File: src/rtl/maj3_net_eval_if.sv
// Handshake and config bundle for maj3_net_eval; master = feature side, slave = evaluator.
// Carries the input vector, the result and the node/length programming port.
interface maj3_net_eval_if #(
  parameter int NIN   = 7,
  parameter int NODES = 8,
  parameter int SELW  = $clog2(NIN + NODES + 1),
  parameter int AW    = $clog2(NODES + 1)
);
  logic                  cfg_we;
  logic [AW-1:0]         cfg_addr;
  logic [3*(SELW+1)-1:0] cfg_data;
  logic                  cfg_busy;
  logic                  in_valid;
  logic                  in_ready;
  logic [NIN-1:0]        in_data;
  logic                  out_valid;
  logic                  out_ready;
  logic                  out_data;

  modport master (
    output cfg_we, cfg_addr, cfg_data, in_valid, in_data, out_ready,
    input  cfg_busy, in_ready, out_valid, out_data
  );

  modport slave (
    input  cfg_we, cfg_addr, cfg_data, in_valid, in_data, out_ready,
    output cfg_busy, in_ready, out_valid, out_data
  );
endinterface

File: src/rtl/maj3_net_eval.sv
// Programmable MAJ3 network evaluator: one node per clock, result len edges after accept.
// Input accepted only in IDLE; result held in DONE until out_ready, no new input meanwhile.
module maj3_net_eval #(
  parameter int NIN   = 7,
  parameter int NODES = 8,
  parameter int SELW  = $clog2(NIN + NODES + 1),
  parameter int AW    = $clog2(NODES + 1)
) (
  input  logic            clk,
  input  logic            rst_n,
  maj3_net_eval_if.slave  bus
);
  localparam int CW = SELW + 1;

  typedef enum logic [1:0] {IDLE, EVAL, DONE} state_t;

  state_t              state_q;
  logic                in_ready_q;
  logic                out_valid_q;
  logic                out_data_q;
  logic                cfg_busy_q;
  logic [3*CW-1:0]     ncfg_q [NODES];
  logic [AW-1:0]       len_q;
  logic [AW-1:0]       ctr_q;
  logic [NIN-1:0]      x_q;
  logic [NODES-1:0]    w_q;

  logic                len_wr;
  logic [AW-1:0]       len_sat;
  logic [AW-1:0]       eff_len;
  logic [3*CW-1:0]     cur_cfg;
  logic [SELW-1:0]     op_sel;
  logic                op_val;
  logic [2:0]          opv;
  logic                node_val;

  // A length write in the accept cycle must steer the IDLE exit decision.
  always_comb begin
    len_wr  = bus.cfg_we && (state_q == IDLE) && (bus.cfg_addr == AW'(NODES));
    len_sat = (bus.cfg_data[AW-1:0] > AW'(NODES)) ? AW'(NODES) : bus.cfg_data[AW-1:0];
    eff_len = len_wr ? len_sat : len_q;
  end

  // Operand fetch for node ctr; only nodes strictly below ctr are visible.
  always_comb begin
    cur_cfg = '0;
    for (int n = 0; n < NODES; n++) begin
      if (ctr_q == AW'(n)) cur_cfg = ncfg_q[n];
    end
    opv    = '0;
    op_sel = '0;
    op_val = 1'b0;
    for (int k = 0; k < 3; k++) begin
      op_sel = cur_cfg[k*CW +: SELW];
      op_val = 1'b0;
      for (int i = 0; i < NIN; i++) begin
        if (op_sel == SELW'(i + 1)) op_val = x_q[i];
      end
      for (int j = 0; j < NODES; j++) begin
        if (op_sel == SELW'(NIN + 1 + j) && AW'(j) < ctr_q) op_val = w_q[j];
      end
      opv[k] = op_val ^ cur_cfg[k*CW + SELW];
    end
    node_val = (opv[0] & opv[1]) | (opv[0] & opv[2]) | (opv[1] & opv[2]);
  end

  always_ff @(posedge clk or negedge rst_n) begin
    if (!rst_n) begin
      state_q     <= IDLE;
      in_ready_q  <= 1'b1;
      out_valid_q <= 1'b0;
      out_data_q  <= 1'b0;
      cfg_busy_q  <= 1'b0;
      len_q       <= '0;
      ctr_q       <= '0;
      x_q         <= '0;
      w_q         <= '0;
      for (int n = 0; n < NODES; n++) ncfg_q[n] <= '0;
    end else begin
      case (state_q)
        IDLE: begin
          if (len_wr) len_q <= len_sat;
          if (bus.cfg_we) begin
            for (int n = 0; n < NODES; n++) begin
              if (bus.cfg_addr == AW'(n)) ncfg_q[n] <= bus.cfg_data;
            end
          end
          if (bus.in_valid) begin
            x_q        <= bus.in_data;
            w_q        <= '0;
            ctr_q      <= '0;
            in_ready_q <= 1'b0;
            cfg_busy_q <= 1'b1;
            if (eff_len != '0) begin
              state_q <= EVAL;
            end else begin
              state_q     <= DONE;
              out_valid_q <= 1'b1;
              out_data_q  <= 1'b0;
            end
          end
        end
        EVAL: begin
          for (int n = 0; n < NODES; n++) begin
            if (ctr_q == AW'(n)) w_q[n] <= node_val;
          end
          if (ctr_q == len_q - AW'(1)) begin
            state_q     <= DONE;
            out_valid_q <= 1'b1;
            out_data_q  <= node_val;
          end else begin
            ctr_q <= ctr_q + AW'(1);
          end
        end
        DONE: begin
          if (bus.out_ready) begin
            state_q     <= IDLE;
            out_valid_q <= 1'b0;
            out_data_q  <= 1'b0;
            in_ready_q  <= 1'b1;
            cfg_busy_q  <= 1'b0;
          end
        end
        default: state_q <= IDLE;
      endcase
    end
  end

  assign bus.in_ready  = in_ready_q;
  assign bus.out_valid = out_valid_q;
  assign bus.out_data  = out_data_q;
  assign bus.cfg_busy  = cfg_busy_q;
endmodule
File: src/flat_wrapper.sv
// flat-port wrapper written by rule: the top's interface ports become plain ports
module maj3_net_eval_flat 
#(
  parameter int NIN   = 7,
  parameter int NODES = 8,
  parameter int SELW  = $clog2(NIN + NODES + 1),
  parameter int AW    = $clog2(NODES + 1)
)
  (clk, rst_n, bus_cfg_we, bus_cfg_addr, bus_cfg_data, bus_in_valid, bus_in_data, bus_out_ready, bus_cfg_busy, bus_in_ready, bus_out_valid, bus_out_data);
  maj3_net_eval_if #(.NIN(NIN), .NODES(NODES), .SELW(SELW), .AW(AW)) bus_i ();
  input  logic clk;
  input  logic rst_n;
  input wire logic [$bits(bus_i.cfg_we)-1:0] bus_cfg_we;
  input wire logic [$bits(bus_i.cfg_addr)-1:0] bus_cfg_addr;
  input wire logic [$bits(bus_i.cfg_data)-1:0] bus_cfg_data;
  input wire logic [$bits(bus_i.in_valid)-1:0] bus_in_valid;
  input wire logic [$bits(bus_i.in_data)-1:0] bus_in_data;
  input wire logic [$bits(bus_i.out_ready)-1:0] bus_out_ready;
  output wire logic [$bits(bus_i.cfg_busy)-1:0] bus_cfg_busy;
  output wire logic [$bits(bus_i.in_ready)-1:0] bus_in_ready;
  output wire logic [$bits(bus_i.out_valid)-1:0] bus_out_valid;
  output wire logic [$bits(bus_i.out_data)-1:0] bus_out_data;
  assign bus_i.cfg_we = bus_cfg_we;
  assign bus_i.cfg_addr = bus_cfg_addr;
  assign bus_i.cfg_data = bus_cfg_data;
  assign bus_i.in_valid = bus_in_valid;
  assign bus_i.in_data = bus_in_data;
  assign bus_i.out_ready = bus_out_ready;
  assign bus_cfg_busy = bus_i.cfg_busy;
  assign bus_in_ready = bus_i.in_ready;
  assign bus_out_valid = bus_i.out_valid;
  assign bus_out_data = bus_i.out_data;
  maj3_net_eval #(.NIN(NIN), .NODES(NODES), .SELW(SELW), .AW(AW)) u_core (.clk(clk), .rst_n(rst_n), .bus(bus_i));
endmodule
File: config.mk
export PLATFORM = asap7
export DESIGN_NAME = maj3_net_eval_flat
export DESIGN_NICKNAME = d
export VERILOG_FILES = /design/src/rtl/maj3_net_eval_if.sv /design/src/rtl/maj3_net_eval.sv /design/src/flat_wrapper.sv
export SDC_FILE = /design/constraint.sdc
export NUM_CORES = 1
export LEC_CHECK = 0
export BUFFER_PORTS_ARGS = -buffer_cell BUFx2_ASAP7_75t_R
export CAP_MARGIN = 20
export CORE_ASPECT_RATIO = 0.9
export CORE_UTILIZATION = 30
export CORNER = TC
export CTS_BUF_LIST = BUFx4_ASAP7_75t_R BUFx8_ASAP7_75t_R
export DETAILED_ROUTE_END_ITERATION = 6
export SLEW_MARGIN = 20
export SYNTH_ARGS = -nofsm -noshare
export SYNTH_HDL_FRONTEND = slang
export SYNTH_SLANG_ARGS = --single-unit
File: constraint.sdc
# times in ps, capacitances in fF
create_clock -name clk -period 474 [get_ports clk]
set_input_delay 47.4 -clock clk [delete_from_list [all_inputs] [get_ports clk]]
set_output_delay 47.4 -clock clk [all_outputs]
set_load 0.5 [all_outputs]
==> results of run 1 <==
## stage by stage
| step | power [mW] | cells |
|---|---|---|
| global route | 2.372 | 1204 |
| floorplan | 1.811 | 976 |
| CTS | 2.270 | 1187 |
| finish | 2.295 | 1204 |
| detailed placement | 1.969 | 1135 |
| global placement | 1.966 | 1135 |
## layout make-up
| cell class | count | area share (%) |
|---|---|---|
| clock buffers | 19 | 2.239 |
| inverters | 49 | 1.561 |
| repair buffers | 107 | 6.758 |
| well taps | 140 | 2.876 |
| multi-input cells | 580 | 41.33 |
| flip-flops and latches | 148 | 39.52 |
| clock inverters | 13 | 1.150 |
| tie cells | 148 | 4.560 |
## critical path, cell delays in order (launching register included)
cell	delay, ps
DFFASRHQNx1	86
BUFx3	37
BUFx6f	26
NAND2x1	10
AO33x2	45
AO21x2	36
OR3x1	31
OA211x2	37
AOI211x1	15
OA21x2	27
XNOR2x2	35
MAJx2	37
OA21x2	29
## sequential cells by signal, summed over array words and instances, names as in the netlist
signal / count
u_core.bus.cfg_busy: 1
u_core.bus.in_ready: 1
u_core.bus.out_data: 1
u_core.bus.out_valid: 1
u_core.ctr_q: 4
u_core.len_q: 4
u_core.ncfg_q: 120
u_core.state_q: 2
u_core.w_q: 7
u_core.x_q: 7
## power groups by stage
stage	combinational, mW	clock, mW	sequential (mW)
CTS	1.18	0.302	0.787
finish	1.21	0.298	0.787
detailed placement	1.17	0	0.794
global placement	1.17	0	0.798
global route	1.26	0.314	0.796
floorplan	1.04	0	0.769
## path summary, 6_finish.rpt
kind                                 startpoint  depth (start not counted)            endpoint
worst max-delay path            u_core.ctr_q[2]                         12       u_core.w_q[6]
worst min register to register  u_core.len_q[0]                          1     u_core.len_q[0]
min in group asynchronous                 rst_n                          4       u_core.x_q[4]
worst min-delay path             bus_in_data[4]                          3       u_core.x_q[4]
max in group asynchronous                 rst_n                          6  u_core.ncfg_q[116]
worst max register to register  u_core.ctr_q[2]                         12       u_core.w_q[6]
## what timing repair did
action,CTS,global route
hold buffers,20,6
endpoints found under the setup margin,0,8
gates resized for setup,0,8
endpoints found under the hold margin,84,13
setup buffers,0,9
## cell usage in the layout (no fill, tap or decap), types with 14 or more instances in the layout
cell type    synthesis  routed
DFFASRHQNx1        148     148
TIEHIx1              1     148
NAND2x1            144     144
OA21x2             123     123
BUFx2               35      59
INVx1               46      46
AO21x1              43      42
OR3x1               41      41
BUFx3                7      36
NOR2x1              35      34
AND2x2              31      30
OAI21x1             18      18
OR2x2               19      18
OA211x2             17      17
BUFx8                0      17
AND3x1              14      14
## cell families after synthesis
logic type      Yosys count
simple gates            302
compound gates          271
flops                   148
buf+inv                 100
xor+xnor                  6
fa+ha+maj                 1
other cells               1
## metal layers
| layer | up-vias | wire [µm] |
|---|---|---|
| M5 | 0 | 43 |
| M4 | 38 | 207 |
| M6 | 0 | 0 |
| M1 | 3163 | - |
| M2 | 5168 | 1157 |
| M3 | 428 | 1429 |
| M7 | - | 0 |
==> flow_metrics.py, run 1 <==
metrics = {
    "die": {
        "initial_core_util_pct": 30.33,
        "die-area_um2": 489.1,
        "die_height_um": 21.08,
        "rows": 70,
        "die_x_um": 23.20,
        "core_area_um2": 400.1,
        "ioPinCount": 35,
    },
    "yosys": {
        "yosysSeqAreaShare_pct": 46.23,
        "yosys.area.top_type": "DFFASRHQNx1",
        "synth_compound_area_share_pct": 25.10,
        "synthAdderAreaFrac_pct": 0.1081,
        "ys.flop_type": "DFFASRHQNx1",
        "synth_xor_area_share_pct": 0.8170,
        "avgSynthCellArea_um2": 0.1464,
        "ys_top_cells_by_count": "DFFASRHQNx1 (148), NAND2x1 (144), OA21x2 (123)",
        "synth_comb_area_leader": "compound AO/OA/AOI/OAI gates",
        "synthTopCellsByArea": "DFFASRHQNx1 (46%), NAND2x1 (10%), OA21x2 (10%), AO21x1 (3.1%), OR3x1 (3.0%)",
        "netlist_area_um2": 121.3,
        "synth.most_common_cell": "DFFASRHQNx1",
        "yosysWarnings": 1,
        "synthCells": 829,
        "ys_async_sr_fraction_pct": 100.0,
        "ys_ff_latch": 148,
        "synth_top_area_share_pct": 46.23,
        "synthSimpleGateAreaFrac_pct": 22.14,
        "yosysUniqueCellTypes": 47,
    },
    "cts": {
        "cts.clk_slew.worst_paths_ps": 20,
        "clock_path_buffers": 2,
        "cts_max_level": 4,
        "cts_sinks": 148,
        "cts_tree": "built",
        "clkLatencyLatePin_ps": 83,
        "cts_root_buf": "BUFx4",
        "numCtsBuffers": 17,
    },
    "power_and_ir_drop": {
        "clkPwrFrac_pct": 13.0,
        "switching_share_pct": 38.11,
        "p_comb_share_pct": 52.7,
        "pwr-share-seq_pct": 34.3,
        "cellLeakagePower_nw": 101.8,
        "powerDensity_mw_per_mm2": 16170,
        "power.switching_mw": 0.8747,
        "ir_drop_mv": 3.397,
        "p_int_mw": 1.421,
    },
    "placement": {
        "pre_cts_slack_ps": 7.650,
        "portBuffers": 34,
        "gp_congestion": 0.5952,
        "hpwl_um": 1989,
        "placed_area_um2": 133.4,
    },
    "timing": {
        "fin_crit_sh_pct": 97.83,
        "finalSetupViolations": 0,
        "fin_ws_ps": 10.27,
        "tightest_slew_ps": 111.9,
        "max_freq_mhz": 2156,
        "period_minus_slack_ps": 463.7,
        "hold_viol": 0,
        "setup_tns_ps": 0,
        "relSlewSlack_pct": 65.03,
        "skew_ps": 7.226,
        "holdWs_ps": 3.790,
        "slew_violations": 0,
    },
    "flow_run": {
        "cap_viol_max_count": 0,
    },
    "critical_path": {
        "critical_path.startpoint_type": "flop",
        "worstPathRequired_ps": 547,
        "cp.arrival_ps": 537,
        "rrSetupSlack_ps": 10,
        "cp-end-kind": "flop",
        "path_max_fanout": 11,
        "worstSetupPathType": "flop to flop",
    },
    "route": {
        "wl_per_cell_um": 2.357,
        "viasPerCell": 7.306,
        "drt-pass1-iter-count": 5,
        "ant_nets": 0,
        "drc": 0,
        "vias": 8797,
        "drtIter0Drc": 281,
        "routed_wl_um": 2838,
    },
    "global_route": {
        "grt_pass1_vias": 7491,
        "m3_usage_pct": 14.22,
        "gr-usage-m2_pct": 17.53,
        "grt_max_degree": 78,
        "grt_pass1_wl_um": 4294,
        "overflow": 0,
        "m4_usage_pct": 1.655,
        "grt_usage_pct": 7.104,
        "grt.busiest_layer": "M2",
    },
    "layout": {
        "post-route-cell-area_um2": 142.0,
        "post-route-util_pct": 35.48,
        "layout.nets": 1082,
        "seq_area_um2": 56.10,
        "antenna_cells": 0,
        "drive_gt1_share_pct": 33.93,
        "fill_cells": 1867,
        "multi_input_area_um2": 58.67,
        "syn2layout_area_growth_pct": 16.98,
    },
    "run_status": {
        "outcome": "finished, final reports clean",
    },
    "worst_hold_path": {
        "hp-class": "primary input to flop",
    },
}
Note: power is estimated with default switching activity, not from simulation.
==> inputs of run 2 (changes only) <==
- CORE_ASPECT_RATIO: 0.9 -> 0.7
- GPL_ROUTABILITY_DRIVEN: not set -> 1
- SLEW_MARGIN: 20 -> 15
==> flow_metrics.py, run 2 (synthesis results as in run 1) <==
metrics = {
    "run_status": {
        "outcome": "finished, final reports clean",
    },
    "power_and_ir_drop": {
        "ir_drop_mv": 5.557,
        "powerDensity_mw_per_mm2": 16450,
        "cellLeakagePower_nw": 99.36,
        "p_comb_share_pct": 52.0,
        "power.switching_mw": 0.8727,
        "clkPwrFrac_pct": 13.1,
        "pwr-share-seq_pct": 34.9,
        "switching_share_pct": 38.16,
        "p_int_mw": 1.414,
    },
    "critical_path": {
        "crit_top_cell": "OA211x2",
        "max_stage_delay_ps": 74,
        "path_max_fanout": 27,
        "cp-end-kind": "flop",
        "cp_slowest_cell": "DFFASRHQNx1",
        "crit_chain": "BUFx6f > NAND2x1 > NOR2x1 > OA211x2 > OR4x2 > OA211x2 > OR3x1 > OA31x2 > XOR2x1 > MAJx2 > OA21x2",
        "critical_path.startpoint_type": "flop",
        "worstSetupPathType": "flop to flop",
        "cp.arrival_ps": 524,
        "worstPathRequired_ps": 535,
    },
    "layout": {
        "layout.nets": 1058,
        "antenna_cells": 0,
        "stdcell_count": 1164,
        "largest_reg_flops": 120,
        "top_regs": "u_core.ncfg_q (120), u_core.w_q (7), u_core.x_q (7)",
        "fill_cells": 1839,
        "syn2layout_area_growth_pct": 14.54,
        "final_cell_mix": "DFFASRHQNx1 (148), TIEHIx1 (148), NAND2x1 (144)",
        "regMostFlops": "u_core.ncfg_q",
        "drive_gt1_share_pct": 32.31,
        "post-route-util_pct": 34.63,
    },
    "timing": {
        "setup_tns_ps": 0,
        "relSlewSlack_pct": 58.96,
        "tightest_slew_ps": 131.3,
        "slew_violations": 0,
        "hold_viol": 0,
        "finalSetupViolations": 0,
        "period_minus_slack_ps": 463.5,
        "fin_crit_sh_pct": 97.79,
        "max_freq_mhz": 2157,
        "skew_ps": 4.866,
    },
    "cts": {
        "cts_max_level": 4,
        "cts_root_buf": "BUFx8",
        "cts_sinks": 148,
        "numCtsBuffers": 17,
        "cts.clk_slew.worst_paths_ps": 18,
        "cts_tree": "built",
        "clock_path_buffers": 2,
        "clkLatencyLatePin_ps": 67,
    },
    "die": {
        "rows": 62,
        "initial_core_util_pct": 30.23,
        "die_x_um": 26.04,
        "core_area_um2": 401.4,
        "die_height_um": 18.83,
        "die-area_um2": 490.2,
        "ioPinCount": 35,
    },
    "route": {
        "vias": 8897,
        "wl_per_cell_um": 2.567,
        "drc": 0,
        "drtIter0Drc": 272,
        "routed_wl_um": 2988,
        "viasPerCell": 7.643,
        "ant_nets": 0,
        "drt-pass1-iter-count": 4,
    },
    "placement": {
        "gp_congestion": 0.5912,
        "hpwl_um": 2125,
        "portBuffers": 34,
        "placedCellCount": 1115,
    },
    "flow_run": {
        "cap_viol_max_count": 0,
    },
    "global_route": {
        "grt_pass1_wl_um": 4469,
        "overflow": 0,
        "grt_max_degree": 92,
        "grt_pass1_vias": 7471,
        "grt_usage_pct": 7.393,
    },
    "worst_hold_path": {
        "hp-class": "primary input to flop",
    },
}
==> run 2: changes by cell type in the layout (fill, tap and decap cells not counted), moves of 2 or more <==
cell          change
BUFx2            -16
BUFx8             +2
INVx4             -2
CKINVDCx5p33      -2
INVx2             +3
BUFx3             -7
==> run 2: final timing paths <==
path	slack (ps)	cells after the start	endpoint	start
worst max-delay path	10	11	u_core.w_q[6]	u_core.ctr_q[0]
worst min-delay path	11	3	u_core.bus.in_ready	bus_out_ready
worst max register to register	10	11	u_core.w_q[6]	u_core.ctr_q[0]
worst min register to register	61	1	u_core.bus.in_ready	u_core.bus.in_ready
max in group asynchronous	318	5	u_core.ncfg_q[107]	rst_n
min in group asynchronous	19	3	u_core.ncfg_q[112]	rst_n
==> run 2: layout make-up <==
type                       count  area (µm²)  share of cell area, %
sequential                   148       56.10                  40.37
clock inverter                12      0.9769                 0.7028
timing repair buffer          83       7.698                  5.539
inverter                      49       2.202                  1.584
tap                          124       3.616                  2.601
clock buffer                  20       3.426                  2.465
tie                          148       6.474                  4.658
multi-input combinational    580       58.50                  42.09
==> run 2: critical path: cells and delay by family, from the launching register on <==
family          cells  cell delay (ps)
buf+inv             1               36
flops               1               74
fa+ha+maj           1               40
xor+xnor            1               26
compound gates      4              137
simple gates        4              135
==> run 2: power groups by stage <==
stage	clock [mW]	sequential, mW	combinational (mW)
2_1_floorplan	0	0.769	1.04
3_3_place_gp	0	0.812	1.16
3_5_place_dp	0	0.806	1.17
4_1_cts	0.302	0.800	1.17
5_1_grt	0.314	0.808	1.24
6_report	0.299	0.798	1.19
==> run 2: metrics by stage <==
| stage | hold slack, ps | worst slack, ps | cell area, µm² | total power, mW |
|---|---|---|---|---|
| after floorplan | 20.73 | 34.37 | 127.8 | 1.811 |
| after global placement | 61.02 | -3.124 | 132.5 | 1.968 |
| after detailed placement | 61.80 | -5.977 | 132.5 | 1.972 |
| after CTS | 8.069 | 3.149 | 137.5 | 2.272 |
| after global routing | 7.777 | -0.4454 | 139.0 | 2.366 |
| final | 10.79 | 10.46 | 139.0 | 2.287 |
==> run 2: repair_timing <==
action,in CTS,in global routing
hold buffers,7,3
setup endpoints to repair,8,8
setup buffers,0,5
resized for setup,1,2
endpoints found under the hold margin,7,13
==> run 2: layer usage <==
metal	vias to the layer above	routed length [µm]	GRT usage, %
M1	3114	-	-
M2	5184	1361	20.90
M3	556	1253	12.01
M4	43	320	2.355
M5	0	52	1.463
M6	0	0	0
M7	-	0	0
==> inputs of run 3 (changes only) <==
- clock period: 474 -> 370 ps (I/O delays scaled with it)
==> flow_metrics.py, run 3 (synthesis results as in run 1) <==
metrics = {
    "cts": {
        "cts_max_level": 4,
        "cts_tree": "built",
        "cts_sinks": 148,
        "clkLatencyLatePin_ps": 67,
        "clock_path_buffers": 2,
        "numCtsBuffers": 17,
        "cts_root_buf": "BUFx8",
        "cts.clk_slew.worst_paths_ps": 17,
    },
    "route": {
        "ant_nets": 0,
        "viasPerCell": 7.271,
        "wl_per_cell_um": 2.400,
        "routed_wl_um": 3074,
        "drc": 0,
        "drtIter0Drc": 240,
        "m3_length_um": 1265,
        "wl_m2_um": 1426,
        "vias": 9314,
        "drt-pass1-iter-count": 4,
        "m4WireLength_um": 323,
    },
    "critical_path": {
        "path_max_fanout": 8,
        "worstSetupPathType": "flop to flop",
        "max_stage_delay_ps": 76,
        "crit_chain": "BUFx3 > NAND2x2 > BUFx6f > OAI22x1 > AO221x1 > AO221x1 > AND2x2 > OA211x2 > OA21x2 > XNOR2x2 > MAJx2 > OA21x2",
        "critical_path.startpoint_type": "flop",
        "cp-end-kind": "flop",
        "worstPathRequired_ps": 417,
        "cp_slowest_cell": "DFFASRHQNx1",
        "cp.arrival_ps": 504,
    },
    "die": {
        "ioPinCount": 35,
        "die_x_um": 26.04,
        "die_height_um": 18.83,
        "rows": 62,
        "initial_core_util_pct": 30.23,
        "core_area_um2": 401.4,
        "die-area_um2": 490.2,
    },
    "worst_hold_path": {
        "hp-class": "primary input to flop",
    },
    "layout": {
        "largest_reg_flops": 120,
        "final_cell_mix": "DFFASRHQNx1 (148), TIEHIx1 (148), NAND2x1 (143)",
        "syn2layout_area_growth_pct": 23.01,
        "top_regs": "u_core.ncfg_q (120), u_core.w_q (7), u_core.x_q (7)",
        "drive_gt1_share_pct": 39.67,
        "layout.nets": 1175,
        "antenna_cells": 0,
        "fill_cells": 1930,
        "regMostFlops": "u_core.ncfg_q",
        "stdcell_count": 1281,
    },
    "flow_run": {
        "cap_viol_max_count": 0,
    },
    "run_status": {
        "outcome": "finished with violations",
        "violations": "setup timing",
    },
    "power_and_ir_drop": {
        "ir_drop_mv": 7.116,
        "powerDensity_mw_per_mm2": 21450,
        "cellLeakagePower_nw": 115.9,
    },
    "placement": {
        "placedCellCount": 1235,
        "hpwl_um": 2269,
        "gp_congestion": 0.5928,
        "pre_cts_slack_ps": -82.34,
        "portBuffers": 34,
    },
    "global_route": {
        "grt_pass1_vias": 7812,
        "grt_pass1_wl_um": 4613,
        "grt_max_degree": 50,
        "grt_usage_pct": 7.666,
        "overflow": 0,
    },
    "timing": {
        "tightest_slew_ps": 193.4,
        "skew_ps": 5.355,
        "slew_violations": 0,
        "hold_viol": 0,
        "period_minus_slack_ps": 456.1,
        "fin_ws_ps": -86.15,
        "max_freq_mhz": 2192,
        "fin_crit_sh_pct": 123.3,
        "rsz0062_at_grt": "true",
        "relSlewSlack_pct": 39.55,
        "finalSetupViolations": 9,
    },
}
run 3: changes by cell type in the layout (fill, tap and decap cells not counted), moves of 2 or more:
cell	delta
BUFx3	+106
INVx1	-2
INVx2	+4
BUFx6f	+12
run 3: what timing repair did:
item,4_1_cts,5_1_grt
hold buffers,9,1
resized for setup,7,3
endpoints found under the setup margin,11,11
hold endpoints to repair,15,4
pin swaps,6,7
setup buffers,2,2
run 3: routing by layer:
| layer | up-vias | share of wire, % | track usage [%] |
|---|---|---|---|
| M7 | - | 0 | 0 |
| M3 | 571 | 41 | 12.48 |
| M2 | 5343 | 46 | 21.75 |
| M1 | 3349 | - | - |
| M5 | 0 | 1.9 | 1.594 |
| M6 | 0 | 0 | 0 |
| M4 | 51 | 11 | 2.244 |
run 3: worst paths after layout:
check / from / end / slack (ps) / cells past startpoint
setup / recovery: u_core.ctr_q[2] / u_core.w_q[4] / -86 / 12
hold / removal: bus_cfg_data[4] / u_core.ncfg_q[4] / 4 / 2
setup reg to reg: u_core.ctr_q[2] / u_core.w_q[4] / -86 / 12
hold reg to reg: u_core.bus.in_ready / u_core.bus.in_ready / 64 / 1
max in group asynchronous: rst_n / u_core.ncfg_q[85] / 227 / 4
min in group asynchronous: rst_n / u_core.ncfg_q[114] / 11 / 3
run 3: layout make-up:
| class | instances | area, µm² | share of cell area [%] |
|---|---|---|---|
| Tap cell | 124 | 3.616 | 2.422 |
| Inverter | 49 | 2.231 | 1.494 |
| Tie cell | 148 | 6.474 | 4.337 |
| Timing Repair Buffer | 200 | 18.08 | 12.11 |
| Multi-Input combinational cell | 580 | 58.57 | 39.24 |
| Clock inverter | 14 | 1.050 | 0.7033 |
| Clock buffer | 18 | 3.149 | 2.110 |
| Sequential cell | 148 | 56.10 | 37.59 |
run 3: where the power goes:
group | switching (mW) | internal, mW
Combinational | 0.798 | 1.03
Sequential | 0.190 | 0.813
Clock | 0.192 | 0.179
run 3: through the flow:
step | hold WS (ps) | total power [mW] | instance area (µm²) | TNS, ps | utilization (%)
4_1_cts | 1.356 | 3.188 | 148.9 | -654.9 | 37.09
2_1_floorplan | 10.33 | 2.324 | 128.0 | -565.6 | -
5_1_grt | 0.2029 | 3.312 | 149.3 | -795.4 | 37.19
3_5_place_dp | 62.09 | 2.809 | 143.6 | -675.9 | 35.78
6_report | 4.327 | 3.202 | 149.3 | -697.5 | 37.19
3_3_place_gp | 60.90 | 2.801 | 143.6 | -618.1 | 35.78
run 3: worst max-delay path, delay by kind of cell (launching register included):
family                   cells  cell delay, ps
AO/OA/AOI/OAI                6             173
XOR/XNOR                     1              30
adder cells (fa/ha/maj)      1              34
flip-flops                   1              76
buffers and inverters        2              60
AND/OR/NAND/NOR              2              59
